[src/rtl/datapath_memory.sv]
// MEM stage of the RV32I pipeline: data-memory handshake with timeout, store lane
// replication, load extension, front-end stall and the MEM/WB pipeline register.
module datapath_memory #(
    parameter int unsigned TIMEOUT = 16
) (
    input  logic        clk,
    input  logic        reset,
    input  logic [31:0] ALUResultM,
    input  logic [31:0] WriteDataM,
    input  logic [31:0] PCPlus4M,
    input  logic [4:0]  RdM,
    input  logic        RegWriteM,
    input  logic [1:0]  ResultSrcM,
    input  logic        MemWriteM,
    input  logic [2:0]  funct3M,
    output logic        mem_req,
    output logic        mem_we,
    output logic [31:0] mem_addr,
    output logic [31:0] mem_wdata,
    output logic [3:0]  mem_be,
    input  logic        mem_ready,
    input  logic [31:0] mem_rdata,
    output logic        StallM,
    output logic [31:0] ALUResultW,
    output logic [31:0] ReadDataW,
    output logic [31:0] PCPlus4W,
    output logic [4:0]  RdW,
    output logic        RegWriteW,
    output logic [1:0]  ResultSrcW,
    output logic        MisalignW,
    output logic        BusErrW
);
    localparam int unsigned CW = $clog2(TIMEOUT + 1);
    localparam logic [0:0] IDLE = 1'b0;
    localparam logic [0:0] WAIT = 1'b1;

    logic [0:0]    state, state_nx;
    logic [CW-1:0] cnt, cnt_nx;
    logic          is_load, mem_op, sz_byte, sz_half, sz_word, misalign, access;
    logic          req, stall, bus_err, rd_take;
    logic [3:0]    be;
    logic [7:0]    byte_sel;
    logic [15:0]   half_sel;
    logic [31:0]   load_ext;

    // Access decode; unlisted funct3 codes fall through to word size
    assign is_load  = (ResultSrcM == 2'b01) & ~MemWriteM;
    assign mem_op   = MemWriteM | (ResultSrcM == 2'b01);
    assign sz_byte  = (funct3M == 3'b000) | (is_load & (funct3M == 3'b100));
    assign sz_half  = (funct3M == 3'b001) | (is_load & (funct3M == 3'b101));
    assign sz_word  = ~sz_byte & ~sz_half;
    assign misalign = mem_op & ((sz_half & ALUResultM[0]) |
                                (sz_word & (ALUResultM[1:0] != 2'b00)));
    assign access   = mem_op & ~misalign;

    // Lane placement for stores and lane selection for loads
    always_comb begin
        be        = 4'b1111;
        mem_wdata = WriteDataM;
        if (sz_byte) begin
            be        = 4'b0001 << ALUResultM[1:0];
            mem_wdata = {4{WriteDataM[7:0]}};
        end else if (sz_half) begin
            be        = 4'b0011 << ALUResultM[1:0];
            mem_wdata = {2{WriteDataM[15:0]}};
        end
        case (ALUResultM[1:0])
            2'b00:   byte_sel = mem_rdata[7:0];
            2'b01:   byte_sel = mem_rdata[15:8];
            2'b10:   byte_sel = mem_rdata[23:16];
            default: byte_sel = mem_rdata[31:24];
        endcase
        half_sel = ALUResultM[1] ? mem_rdata[31:16] : mem_rdata[15:0];
        if (sz_byte)
            load_ext = funct3M[2] ? {24'h0, byte_sel} : {{24{byte_sel[7]}}, byte_sel};
        else if (sz_half)
            load_ext = funct3M[2] ? {16'h0, half_sel} : {{16{half_sel[15]}}, half_sel};
        else
            load_ext = mem_rdata;
    end

    always_ff @(posedge clk or negedge reset) begin
        if (!reset) begin
            state <= IDLE;
            cnt   <= '0;
        end else begin
            state <= state_nx;
            cnt   <= cnt_nx;
        end
    end

    always_comb begin
        state_nx = state;
        cnt_nx   = cnt;
        req      = 1'b0;
        stall    = 1'b0;
        bus_err  = 1'b0;
        case (state)
            IDLE: begin
                if (access) begin
                    req = 1'b1;
                    if (!mem_ready) begin
                        stall    = 1'b1;
                        state_nx = WAIT;
                        cnt_nx   = CW'(1);
                    end
                end
            end
            WAIT: begin
                // Timeout retires without a request so the bus sees the abort
                if (cnt == CW'(TIMEOUT)) begin
                    bus_err  = 1'b1;
                    state_nx = IDLE;
                    cnt_nx   = '0;
                end else begin
                    req = 1'b1;
                    if (mem_ready) begin
                        state_nx = IDLE;
                        cnt_nx   = '0;
                    end else begin
                        stall  = 1'b1;
                        cnt_nx = cnt + CW'(1);
                    end
                end
            end
            default: begin
                state_nx = IDLE;
                cnt_nx   = '0;
            end
        endcase
    end

    // Reset gates the bus strobes so an outstanding request drops immediately
    assign mem_req  = reset & req;
    assign StallM   = reset & stall;
    assign mem_we   = mem_req & MemWriteM;
    assign mem_be   = mem_req ? be : 4'b0000;
    assign mem_addr = {ALUResultM[31:2], 2'b00};
    assign rd_take  = mem_req & mem_ready & ~mem_we;

    // MEM/WB register: bubble while stalled, data fields held
    always_ff @(posedge clk or negedge reset) begin
        if (!reset) begin
            ALUResultW <= '0;
            ReadDataW  <= '0;
            PCPlus4W   <= '0;
            RdW        <= '0;
            RegWriteW  <= 1'b0;
            ResultSrcW <= 2'b00;
            MisalignW  <= 1'b0;
            BusErrW    <= 1'b0;
        end else if (stall) begin
            RdW        <= '0;
            RegWriteW  <= 1'b0;
            ResultSrcW <= 2'b00;
            MisalignW  <= 1'b0;
            BusErrW    <= 1'b0;
        end else begin
            ALUResultW <= ALUResultM;
            PCPlus4W   <= PCPlus4M;
            RdW        <= RdM;
            RegWriteW  <= RegWriteM & ~misalign & ~bus_err;
            ResultSrcW <= ResultSrcM;
            MisalignW  <= misalign;
            BusErrW    <= bus_err;
            if (rd_take)
                ReadDataW <= load_ext;
        end
    end
endmodule
[config.mk]
export PLATFORM = asap7
export DESIGN_NAME = datapath_memory
export DESIGN_NICKNAME = d
export VERILOG_FILES = /design/src/rtl/datapath_memory.sv
export SDC_FILE = /design/constraint.sdc
export NUM_CORES = 1
export LEC_CHECK = 0
export BUFFER_PORTS_ARGS = -buffer_cell BUFx3_ASAP7_75t_R
export CELL_PAD_IN_SITES_DETAIL_PLACEMENT = 1
export CELL_PAD_IN_SITES_GLOBAL_PLACEMENT = 1
export CORE_MARGIN = 1.5
export CORE_UTILIZATION = 38
export CORNER = BC
export DETAILED_ROUTE_END_ITERATION = 10
export MAX_ROUTING_LAYER = M5
export PLACE_DENSITY_LB_ADDON = 0.1
export SETUP_SLACK_MARGIN = 40.0
export SYNTH_ARGS = -nofsm -noshare
export SYNTH_HDL_FRONTEND = slang
export SYNTH_SLANG_ARGS = --single-unit
[constraint.sdc]
# times in ps, capacitances in fF
create_clock -name clk -period 298 [get_ports clk]
set_input_delay 59.6 -clock clk [delete_from_list [all_inputs] [get_ports clk]]
set_output_delay 59.6 -clock clk [all_outputs]
set_load 1 [all_outputs]
Word-level counts from Yosys, hierarchy flattened. Index checks and enable logic that the tools add are counted.

Register bits: 112. Input bits: 143. Output and inout bits: 177. Word-level logic and storage cells: 84.

Add/subtract/negate cells: 1. Equal/unequal tests: 9. Shift-type cells: 2. Multiplexer cells: 30. Bitwise logic cells: 27. Reductions and logical operators: 5.

Operator list (count): 32-bit 2-to-1 mux (6); 5-bit 2-to-1 mux (5); 8-bit case mux with 3 select lines (1); 16-bit 2-to-1 mux (1); 1-bit AND (15); 4-bit 2-to-1 mux (3); 1-bit 2-to-1 mux (10); 5-bit case mux with 2 select lines (1); 1-bit NOT (8); 3-bit equality test (second input constant) (2); 5-bit by 1-bit adder with 5-bit output (second input constant) (1); 5-bit equality test (second input constant) (1); 2-bit by 1-bit equality test with 1-bit output (second input constant) (2); 2-bit != test (second input constant) (2); 1-bit OR (4); 1-bit case mux with 2 select lines (2); 2-bit AND reduction (2); 1-bit by 2-bit left shift with 4-bit output (first input constant) (1); 2-bit by 2-bit left shift with 4-bit output (first input constant) (1); 3-bit by 1-bit equality test with 1-bit output (second input constant) (1); 3-bit zero test (1); 2-bit equality test (second input constant) (1); 2-bit zero test (1); 2-bit 2-to-1 mux (1); 2-bit nonzero test (1).

Depth between registers and ports, before layout. Gate-level depths: netlist (run 1).

Depth after elaboration: 18. Mapped depth: 8. Gate-level depth less buffers: 6.

Least setup slack after synthesis (run 1). Ideal clock, no wire load.

Path type: input -> output. Start: in funct3M[1]. End: out mem_wdata[24]. Arrival time: 198.2 ps. Data required time: 238.4 ps. Slack: 40.2 ps. Cell stages on the path: 7. Path buffers: 2. Cell sequence: BUFx2 INVx1 BUFx3 NAND2x1 NOR2x1 AO21x1 AO21x1.

Cells in the longest elaborated chain, start to end: 5. Elaborated cells between the ends (all ways): 10. Classes of those cells: eq/ne: 3; mux: 2; bitwise: 4; reduce/logical: 1.

Ends and longest elaborated chain: start, declared (line 15) `input logic [2:0] funct3M,`; 3-bit equality test (line 50) `assign sz_half = (funct3M == 3'b001) | (is_load & (funct3M == 3'b101));`; 1-bit AND (line 50); 1-bit OR (line 50); 32-bit 2-to-1 mux (line 63) `end else if (sz_half) begin`; 32-bit 2-to-1 mux (*) (line 60) `if (sz_byte) begin`; end, declared (line 19) `output logic [31:0] mem_wdata,`.

Mark *: on every way between the ends. The rest lies on a longest branch, timed or not.

Final worst setup path (run 1).
Start: reg state. End: out mem_be[3].

Cells in the longest elaborated chain, start to end: 4.

Ends and longest elaborated chain: start, declared (line 37) `logic [0:0] state, state_nx;`; start signal, assigned (line 87) `state <= state_nx;`; 1-bit NOT; 1-bit case mux with 2 select lines (*) (line 98) `case (state)`; 1-bit AND (*) (line 134) `assign mem_req = reset & req;`; 4-bit 2-to-1 mux (*) (line 137) `assign mem_be = mem_req ? be : 4'b0000;`; end, declared (line 20) `output logic [3:0] mem_be,`.

Marks and branches as above.

==> metrics.csv, run 1 <==
stage,metric,value,unit
outcome,status,"complete, no violations",
clock_network,path_clk_slew,27,ps
die,dieArea,379,um^2
setup_path,r2r_setup_slack,57,ps
global_route,grtUsageTotal,12.6,%
timing,final_hold_viol_count,0,
setup_path,path_class,flip-flop to primary output,
routing,wl,3130,um
global_route,use_m2,20.9,%
routing,dr.pass1.iters,4,
layout,drive_above_1_share,46.2,%
die,initial_utilization,38.7,%
layout,final_common_cell,BUFx3,
layout,mostFrequentLayoutCells,"BUFx3 (348), INVx1 (142), DFFASRHQNx1 (112), TIEHIx1 (112), AO21x1 (91)",
synthesis,synth_warnings,1,
run,maxCapViolCount,0,
synthesis,ys_seq_elements,112,
global_route,grt_pass1_wl,4700,um
clock_network,insertion_delay,52,ps
layout,fin_util,51.5,%
global_route,overflow,0,
routing,avgViaCountPerCell,6.75,
setup_path,slowest_delay,50,ps
timing,tns,0,ps
synthesis,synth.largest_area_cell,DFFASRHQNx1,
setup_path,r2r-start,cnt[2]$_DFFE_PN0P_,
synthesis,synth_area,103,um^2
timing,clock.fmax,3.87,GHz
setup_path,crit_path_end_kind,primary output,
synthesis,synth_cell_types,34,
timing,rsz0062_at_grt,yes,
layout,area_delta_synth_final,33.0,%
global_route,grt_util_m4,3.74,%
synthesis,synth_top_area_share,41.2,%
setup_path,reg2reg_to,RegWriteW$_DFF_PN0_,
setup_path,cp_max_fo,7,
global_route,grt_max_degree,61,
routing,drt-wirelength-per-cell,2.43,um
power_and_ir_drop,leakage,70.1,nW
timing,min_period_over_period,86.6,%
placement,hpwl,2440,um
placement,gp_congestion,0.594,
setup_path,r2r_cells,7,
clock_network,cts_tree,done,
layout,fillers,1988,
clock_network,cts_hold_buffers,0,
timing,finClkSkew,3.84,ps
timing,slew_headroom,51.7,%
timing,worstMarginPinSlew,155,ps
setup_path,startpoint_type,flip-flop,
die,ios,320,
power_and_ir_drop,peakVddDrop,4.57,mV
clock_network,clock-sinks,112,
global_route,grt_pass1_vias,8354,
timing,layout_min_cycle_time,258,ps
setup_path,cp_data_arrival_time,199,ps
clock_network,cts_buffers,9,
die,die_w,19.5,um
synthesis,syn_area_per_cell,0.131,um^2
synthesis,ys_seq_area_share,41.2,%
placement,post-place-ws,28.8,ps
timing,finalMaxSlewViolations,0,
timing,setup_violations,0,
routing,drc_errors,0,
layout,antenna_cells,0,
worst_hold_path,min_path_type,input pin to async pin,
setup_path,worst_ep_required_time,238,ps
routing,via_count,8692,
clock_network,cts.path.max_buffers,2,
die,fp-row-count,60,
global_route,top_usage_layer,M2,
clock_network,root_buffer,BUFx4,
routing,drt_iter0_markers,198,
global_route,m3_usage,18.8,%
clock_network,cts-htree-levels,3,
setup_path,path_cells,INVx2 > AO31x2 > AND3x4 > OA21x2 > BUFx3,
layout,nets,1306,
synthesis,synth_cells,784,
synthesis,synth_area_leaders,"DFFASRHQNx1 (41%), AO21x1 (7.7%), INVx1 (6.2%)",
die,die_h,19.5,um
placement,port_buffers,317,
timing,worst_slack,39.8,ps
setup_path,cp_slowest_cell,DFFASRHQNx1,
die,coreArea,266,um^2
power_and_ir_drop,power_density,12600,nW/um^2
routing,drtAntennaViolNets,0,
[kinds of logic after synthesis]
family	Yosys count	synth area share, %
AOI/OAI and AO/OA	255	29.7
buffers and inverters	242	13.8
and+or+nand+nor	173	15.1
DFF	112	41.2
other	2	0.0849
[sequential cells by signal (all words and copies together), names as in the netlist]
register / cells
ALUResultW: 32
ReadDataW: 32
MisalignW: 1
PCPlus4W: 32
RdW: 5
state: 1
RegWriteW: 1
cnt: 5
ResultSrcW: 2
BusErrW: 1
[synth_stat cells]
| library cell | instances |
|---|---|
| AO31x2 | 11 |
| NAND3x2 | 1 |
| OA211x2 | 30 |
| AND3x1 | 46 |
| NOR2x1 | 3 |
| INVx3 | 1 |
| TIEHIx1 | 1 |
| OAI22x1 | 7 |
| OR5x1 | 1 |
| AND2x2 | 65 |
| OR3x1 | 17 |
| AOI22x1 | 10 |
| NAND2x1 | 23 |
| TIELOx1 | 1 |
| INVx1 | 146 |
| BUFx12f | 1 |
| BUFx6f | 6 |
| DFFASRHQNx1 | 112 |
| AND4x2 | 1 |
| OA21x2 | 27 |
| AND4x1 | 2 |
| AO21x1 | 91 |
| AO21x2 | 4 |
| BUFx4f | 3 |
| AO211x2 | 1 |
| OA31x2 | 20 |
| AO32x1 | 36 |
| AND2x4 | 1 |
| OAI21x1 | 5 |
| OR2x2 | 5 |
| AOI21x1 | 13 |
| BUFx3 | 8 |
| OR4x1 | 8 |
| BUFx2 | 77 |
[power by group]
part           internal, W  total (W)  switching [W]
clock network    0.0000979   0.000319       0.000221
registers         0.000619   0.000671      0.0000524
logic             0.000411   0.000740       0.000328
[how the worst max path moves through the flow]
| stage | startpoint | endpoint | slack (ps) | cells after the start |
|---|---|---|---|---|
| after floorplan | funct3M[1] | mem_wdata[24] | 40 | 7 |
| after global placement | ALUResultM[0] | mem_be[0] | 31 | 7 |
| after detailed placement | ALUResultM[0] | mem_be[0] | 29 | 7 |
| after CTS | state$_DFF_PN0_ | mem_be[0] | 37 | 5 |
| after global routing | state$_DFF_PN0_ | mem_be[0] | 30 | 5 |
| final | state$_DFF_PN0_ | mem_be[3] | 40 | 5 |
[layout make-up]
class	count	area, um^2	area share (%)
inverter	147	6.52	4.76
tie	114	4.99	3.64
clock inverter	6	1.28	0.937
multi-input combinational	428	46.3	33.8
sequential	112	42.5	31.0
clock buffer	10	0.991	0.724
tap	120	3.50	2.56
timing repair buffer	351	30.9	22.5
[layer usage]
metal / routed length [um] / up-vias
M7: 0 / -
M6: 0 / 0
M5: 211 / 0
M4: 284 / 202
M3: 1470 / 556
M2: 1160 / 4685
M1: - / 3249
[through the flow]
step	total power [W]	instances	hold WS [ps]	instance area, um^2
after global routing	0.00179	1288	4.06	137
after global placement	0.00141	1264	38.0	134
final	0.00173	1288	6.96	137
after CTS	0.00174	1288	6.95	137
after detailed placement	0.00142	1264	38.3	134
after floorplan	0.00112	896	36.9	108
[repair_timing]
action / CTS / global route
pin swaps: 3 / 0
gates cloned: 0 / 0
setup buffers: 8 / 0
resized for setup: 6 / 4
setup endpoints to repair: 15 / 19
[worst max-delay path, delay by kind of cell, from the launching register on]
family,cells,cell delay (ps)
AO/OA/AOI/OAI,2,41
flip-flops,1,50
buffers and inverters,2,29
AND/OR/NAND/NOR,1,24
Note: power is estimated with default switching activity, not from simulation.
==> run 2, diff against run 1 <==
--- a/config.mk
+++ b/config.mk
@@ -6,7 +6,7 @@
 export NUM_CORES = 1
 export LEC_CHECK = 0
 export BUFFER_PORTS_ARGS = -buffer_cell BUFx3_ASAP7_75t_R
-export CELL_PAD_IN_SITES_DETAIL_PLACEMENT = 1
+export CELL_PAD_IN_SITES_DETAIL_PLACEMENT = 0
 export CELL_PAD_IN_SITES_GLOBAL_PLACEMENT = 1
 export CORE_MARGIN = 1.5
 export CORE_UTILIZATION = 38
@@ -14,6 +14,7 @@
 export DETAILED_ROUTE_END_ITERATION = 10
 export MAX_ROUTING_LAYER = M5
 export PLACE_DENSITY_LB_ADDON = 0.1
+export REMOVE_ABC_BUFFERS = 1
 export SETUP_SLACK_MARGIN = 40.0
 export SYNTH_ARGS = -nofsm -noshare
 export SYNTH_HDL_FRONTEND = slang
==> metrics.csv, run 2 (synthesis results as in run 1) <==
stage,metric,value,unit,change
power_and_ir_drop,power_switching,0.000602,W,was 0.000601 W
timing,hold-worst-slack,12.2,ps,was 6.96 ps
global_route,grt_pass1_vias,7928,,"was 8,354"
run,maxCapViolCount,0,,unchanged
timing,finalMaxSlewViolations,0,,unchanged
power_and_ir_drop,cell_internal_pwr,0.00114,W,was 0.00113 W
layout,postLayoutCellArea,138,um^2,was 137 um^2
timing,tns,0,ps,unchanged
die,dieArea,379,um^2,unchanged
global_route,overflow,0,,unchanged
timing,rsz0062_at_grt,yes,,unchanged
timing,min_period_over_period,87.1,%,was 86.6%
clock_network,root_buffer,BUFx4,,unchanged
power_and_ir_drop,comb_power_share,42.6,%,was 42.8%
global_route,grtUsageTotal,12.0,%,was 12.6%
die,die_w,19.5,um,unchanged
routing,drtAntennaViolNets,0,,unchanged
die,coreArea,266,um^2,unchanged
setup_path,reg2reg_to,PCPlus4W[25]$_DFFE_PN0N_,,was RegWriteW$_DFF_PN0_
timing,worst_slack,38.3,ps,was 39.8 ps
die,ios,320,,unchanged
die,fp-row-count,60,,unchanged
worst_hold_path,holdCritStartpoint,RegWriteM,,
outcome,status,"complete, no violations",,unchanged
routing,wl,3030,um,was 3130 um
layout,area_delta_synth_final,34.0,%,was 33.0%
clock_network,cts_hold_buffers,0,,unchanged
routing,drc_errors,0,,unchanged
power_and_ir_drop,peakVddDrop,3.80,mV,was 4.57 mV
layout,drive_above_1_share,46.5,%,was 46.2%
clock_network,path_clk_slew,27,ps,about the same
global_route,grt_pass1_wl,4510,um,was 4700 um
timing,slew_headroom,53.1,%,was 51.7%
die,die_h,19.5,um,unchanged
setup_path,worst_ep_required_time,238,ps,about the same
clock_network,cts-htree-levels,3,,unchanged
setup_path,cp-startpoint,funct3M[1],,was state$_DFF_PN0_
setup_path,cp_data_arrival_time,200,ps,was 199 ps
setup_path,r2r_cells,8,,was 7
layout,mostFrequentLayoutCells,"BUFx3 (346), INVx1 (141), DFFASRHQNx1 (112), TIEHIx1 (112), AO21x1 (91)",,"was BUFx3 (348), INVx1 (142), DFFASRHQNx1 (112), TIEHIx1 (112), AO21x1 (91)"
power_and_ir_drop,p_clk_share,18.9,%,was 18.4%
setup_path,r2r-start,cnt[1]$_DFFE_PN0P_,,was cnt[2]$_DFFE_PN0P_
layout,final_common_cell,BUFx3,,unchanged
power_and_ir_drop,swShare,34.5,%,was 34.8%
routing,drt-wirelength-per-cell,2.35,um,was 2.43 um
setup_path,crit_path_end,mem_be[3],,unchanged
routing,avgViaCountPerCell,6.80,,was 6.75
setup_path,cp_max_fo,19,,was 7
placement,hpwl,2350,um,was 2440 um
timing,layout_min_cycle_time,260,ps,was 258 ps
layout,reg.largest.list,"ALUResultW (32), PCPlus4W (32), ReadDataW (32)",,unchanged
placement,placed_area,134,um^2,about the same
layout,regArea,42.5,um^2,unchanged
clock_network,cts_buffers,9,,unchanged
clock_network,cts_tree,done,,unchanged
layout,multi_input_area,46.7,um^2,was 46.3 um^2
clock_network,insertion_delay,51,ps,was 52 ps
setup_path,startpoint_type,input pin,,was flip-flop
placement,post-place-ws,23.7,ps,was 28.8 ps
routing,dr.pass1.iters,4,,unchanged
die,initial_utilization,38.7,%,unchanged
setup_path,path_class,input pin to primary output,,was flip-flop to primary output
power_and_ir_drop,p_seq_share,38.6,%,was 38.8%
worst_hold_path,min_path_type,input pin to flip-flop,,was input pin to async pin
clock_network,clock-sinks,112,,unchanged
layout,fillers,1560,,"was 1,988"
clock_network,cts.path.max_buffers,2,,unchanged
power_and_ir_drop,power_density,12600,nW/um^2,about the same
placement,port_buffers,317,,unchanged
timing,clock.fmax,3.85,GHz,was 3.87 GHz
routing,drt_iter0_markers,263,,was 198
timing,setup_violations,0,,unchanged
power_and_ir_drop,p_total,0.00174,W,was 0.00173 W
setup_path,r2r_setup_slack,51,ps,was 57 ps
global_route,grt_max_degree,61,,unchanged
layout,nets,1309,,"was 1,306"
timing,final_hold_viol_count,0,,unchanged
power_and_ir_drop,leakage,70.9,nW,was 70.1 nW
routing,via_count,8776,,"was 8,692"
timing,worstMarginPinSlew,150,ps,was 155 ps
setup_path,crit_path_end_kind,primary output,,unchanged
layout,antenna_cells,0,,unchanged
placement,gp_congestion,0.587,,was 0.594
timing,finClkSkew,3.36,ps,was 3.84 ps
==> run 2: cell types whose count changed in the layout (fill, tap and decap cells not counted), sizes merged <==
cell     previous run  this run
INV               150       149
CKINVDC             3         4
BUF               361       363
OA31               20        21
==> run 2: repair_timing <==
| action | CTS | global route |
|---|---|---|
| pin swaps | 5 | 1 |
| setup endpoints to repair | 29 | 26 |
| setup buffers | 9 | 1 |
| resized for setup | 12 | 6 |
| gates cloned | 1 | 0 |
| hold endpoints to repair | 0 | 0 |
==> run 2: metrics by stage <==
stage / util, % / cells
global placement: 50.3 / 1264
global route: 51.9 / 1291
floorplan: - / 801
detailed placement: 50.3 / 1264
finish: 51.9 / 1291
CTS: 51.8 / 1290
==> run 2: worst max-delay path, stage by stage <==
cell	delay, ps
BUFx3	16
INVx1	16
BUFx3	24
NAND2x1	17
BUFx4f	23
OA21x2	22
BUFx3	12
==> run 2: per-layer routing <==
layer  track usage (%)  vias up  wire [um]
M2                21.3     4704       1180
M3                16.8      607       1350
M5                4.56        0        227
M6                   -        0          0
M7                   -        -          0
M4                2.96      207        274
M1                   -     3258          -
==> run 2: worst min path at each step <==
stage,cells past startpoint,slack [ps],end
3_3_place_gp,1,38,cnt[4]$_DFFE_PN0P_
2_1_floorplan,1,37,ALUResultW[1]$_DFFE_PN0N_
5_1_grt,2,8,RegWriteW$_DFF_PN0_
3_5_place_dp,1,38,ReadDataW[13]$_DFFE_PN0P_
6_report,2,12,RegWriteW$_DFF_PN0_
4_1_cts,2,10,RegWriteW$_DFF_PN0_
==> run 2: area by class of cell <==
type | instances | area share, %
sequential | 112 | 30.8
tie | 114 | 3.61
tap | 120 | 2.54
timing repair buffer | 353 | 22.6
multi-input combinational | 429 | 33.8
inverter | 147 | 4.75
clock inverter | 6 | 1.12
clock buffer | 10 | 0.792
==> run 2: power groups by stage <==
| stage | registers, W | logic [W] | clock network, W |
|---|---|---|---|
| after detailed placement | 0.000693 | 0.000723 | 0 |
| after global placement | 0.000693 | 0.000723 | 0 |
| after global routing | 0.000678 | 0.000781 | 0.000348 |
| after floorplan | 0.000687 | 0.000387 | 0 |
| after CTS | 0.000673 | 0.000750 | 0.000334 |
| final | 0.000672 | 0.000743 | 0.000329 |
==> run 3, diff against run 2 <==
--- a/config.mk
+++ b/config.mk
@@ -5,13 +5,13 @@
 export SDC_FILE = /design/constraint.sdc
 export NUM_CORES = 1
 export LEC_CHECK = 0
-export BUFFER_PORTS_ARGS = -buffer_cell BUFx3_ASAP7_75t_R
 export CELL_PAD_IN_SITES_DETAIL_PLACEMENT = 0
 export CELL_PAD_IN_SITES_GLOBAL_PLACEMENT = 1
 export CORE_MARGIN = 1.5
-export CORE_UTILIZATION = 38
+export CORE_UTILIZATION = 45
 export CORNER = BC
 export DETAILED_ROUTE_END_ITERATION = 10
+export DONT_BUFFER_PORTS = 1
 export MAX_ROUTING_LAYER = M5
 export PLACE_DENSITY_LB_ADDON = 0.1
 export REMOVE_ABC_BUFFERS = 1
==> metrics.csv, run 3 (synthesis results as in run 1) <==
stage,metric,value,unit,change
outcome,status,"complete, no violations",,unchanged
clock_network,insertion_delay,51,ps,about the same
timing,slew_headroom,43.8,%,was 53.1%
clock_network,root_buffer,BUFx4,,unchanged
timing,layout_min_cycle_time,253,ps,was 260 ps
timing,setup_violations,0,,unchanged
power_and_ir_drop,p_total,0.00146,W,was 0.00174 W
worst_hold_path,min_path_type,input pin to flip-flop,,unchanged
power_and_ir_drop,peakVddDrop,3.08,mV,was 3.80 mV
layout,reg.largest.list,"ALUResultW (32), PCPlus4W (32), ReadDataW (32)",,unchanged
routing,drt-wirelength-per-cell,2.85,um,was 2.35 um
placement,hpwl,2000,um,was 2350 um
placement,port_buffers,0,,was 317
clock_network,cts.path.max_buffers,2,,unchanged
power_and_ir_drop,leakage,48.5,nW,was 70.9 nW
clock_network,cts_buffers,9,,unchanged
die,fp-row-count,55,,was 60
die,ios,320,,unchanged
routing,drtAntennaViolNets,0,,unchanged
layout,antenna_cells,0,,unchanged
routing,drc_errors,0,,unchanged
timing,rsz0062_at_grt,yes,,unchanged
routing,drt_iter0_markers,243,,was 263
worst_hold_path,min_path_cells,1,,was 2
timing,clock.fmax,3.95,GHz,was 3.85 GHz
setup_path,worst_ep_required_time,238,ps,about the same
routing,dr.pass1.iters,4,,unchanged
layout,final_common_cell,INVx1,,was BUFx3
routing,via_count,7448,,"was 8,776"
layout,mostFrequentLayoutCells,"INVx1 (144), DFFASRHQNx1 (112), TIEHIx1 (112), AO21x1 (91), AND2x2 (65)",,"was BUFx3 (346), INVx1 (141), DFFASRHQNx1 (112), TIEHIx1 (112), AO21x1 (91)"
layout,nets,983,,"was 1,309"
timing,min_period_over_period,85.0,%,was 87.1%
setup_path,cp_max_fo,18,,was 19
global_route,grt_pass1_vias,6954,,"was 7,928"
die,die_h,18.1,um,was 19.5 um
clock_network,clock-sinks,112,,unchanged
global_route,grt_pass1_wl,3930,um,was 4510 um
die,initial_utilization,46.0,%,was 38.7%
routing,avgViaCountPerCell,7.81,,was 6.80
timing,finClkSkew,3.82,ps,was 3.36 ps
routing,wl,2720,um,was 3030 um
routing,wl_m2,909,um,was 1180 um
timing,worstMarginPinSlew,180,ps,was 150 ps
layout,fillers,1195,,"was 1,560"
setup_path,r2r-start,cnt[1]$_DFFE_PN0P_,,unchanged
placement,numPlacedInstances,928,,"was 1,264"
routing,wl_m4,320,um,was 274 um
setup_path,cp_data_arrival_time,194,ps,was 200 ps
timing,finalMaxSlewViolations,0,,unchanged
timing,final_hold_viol_count,0,,unchanged
setup_path,path_class,input pin to primary output,,unchanged
layout,postLayoutCellArea,108,um^2,was 138 um^2
layout,instances_no_fill,954,,"was 1,291"
setup_path,crit_path_end_kind,primary output,,unchanged
clock_network,path_clk_slew,27,ps,about the same
clock_network,cts-htree-levels,3,,unchanged
global_route,grtUsageTotal,12.5,%,was 12.0%
placement,gp_congestion,0.591,,was 0.587
die,dieArea,329,um^2,was 379 um^2
die,coreArea,224,um^2,was 266 um^2
placement,placed_area,105,um^2,was 134 um^2
die,die_w,18.1,um,was 19.5 um
worst_hold_path,holdCritStartpoint,RdM[1],,was RegWriteM
power_and_ir_drop,power_density,13500,nW/um^2,"was 12,600 nW/um^2"
layout,drive_above_1_share,25.4,%,was 46.5%
worst_hold_path,whs_endpoint,RdW[1]$_DFF_PN0_,,was RegWriteW$_DFF_PN0_
setup_path,r2r_cells,7,,was 8
routing,dr_wl_m3,1250,um,was 1350 um
run,maxCapViolCount,0,,unchanged
clock_network,cts_tree,done,,unchanged
global_route,grt_max_degree,103,,was 61
layout,fin_util,48.2,%,was 51.9%
setup_path,startpoint_type,input pin,,unchanged
global_route,overflow,0,,unchanged
layout,area_delta_synth_final,4.76,%,was 34.0%
setup_path,reg2reg_to,RegWriteW$_DFF_PN0_,,was PCPlus4W[25]$_DFFE_PN0N_
setup_path,r2r_setup_slack,53,ps,was 51 ps
## run 3: cell types whose count changed in the layout (fill, tap and decap cells not counted), moves of 2 or more
cell,previous run,this run
INVx1,141,144
INVx2,4,2
BUFx2,0,3
BUFx6f,5,1
CKINVDCx6p67,3,1
INVx5,1,3
BUFx3,346,24
BUFx4f,2,0
## run 3: how the worst max path moves through the flow
stage | from | end | slack, ps
floorplan | mem_ready | ReadDataW[16]$_DFFE_PN0P_ | -2
global placement | ALUResultM[1] | ReadDataW[4]$_DFFE_PN0P_ | 39
detailed placement | ALUResultM[1] | ReadDataW[6]$_DFFE_PN0P_ | 33
CTS | cnt[1]$_DFFE_PN0P_ | mem_we | 42
global route | MemWriteM | mem_wdata[17] | 39
finish | ResultSrcM[0] | mem_wdata[27] | 45
## run 3: per-layer routing
layer  share of wire, %  GRT usage [%]  up-vias
M1                    -              -     2602
M2                   33           19.6     4007
M3                   46           18.6      597
M4                   12           4.21      242
M5                  8.8           5.00        0
M6                    0              -        0
M7                    0              -        -
## run 3: metrics by stage
step                hold slack, ps  worst slack, ps  TNS [ps]
floorplan                     36.9            -1.56     -12.5
global placement              37.8             38.5         0
detailed placement            38.2             33.2         0
CTS                           1.13             42.1         0
global route                  1.58             39.2         0
finish                        4.20             44.7         0
## run 3: final cells by class
type | count | area [um^2] | area share [%]
multi-input combinational | 428 | 46.3 | 43.0
timing repair buffer | 28 | 2.57 | 2.38
sequential | 112 | 42.5 | 39.4
clock buffer | 11 | 1.17 | 1.08
inverter | 147 | 6.49 | 6.01
tie | 114 | 4.99 | 4.62
tap | 110 | 3.21 | 2.97
clock inverter | 4 | 0.656 | 0.608
## run 3: worst max-delay path: stages
cell and delay, ps:
INVx1 10, OA31x2 43, NOR2x1 35, AO21x1 22, AO21x1 16
## run 3: what timing repair did
action	4_1_cts	5_1_grt
hold buffers	2	1
endpoints found under the setup margin	7	6
setup buffers	6	2
pin swaps	0	3
endpoints found under the hold margin	102	1
## run 3: power by group
part	switching [W]	total, W	internal, W	leakage [nW]
Clock	0.000201	0.000306	0.000105	1.24
Sequential	0.0000544	0.000673	0.000619	13.2
Combinational	0.000261	0.000481	0.000220	34.1
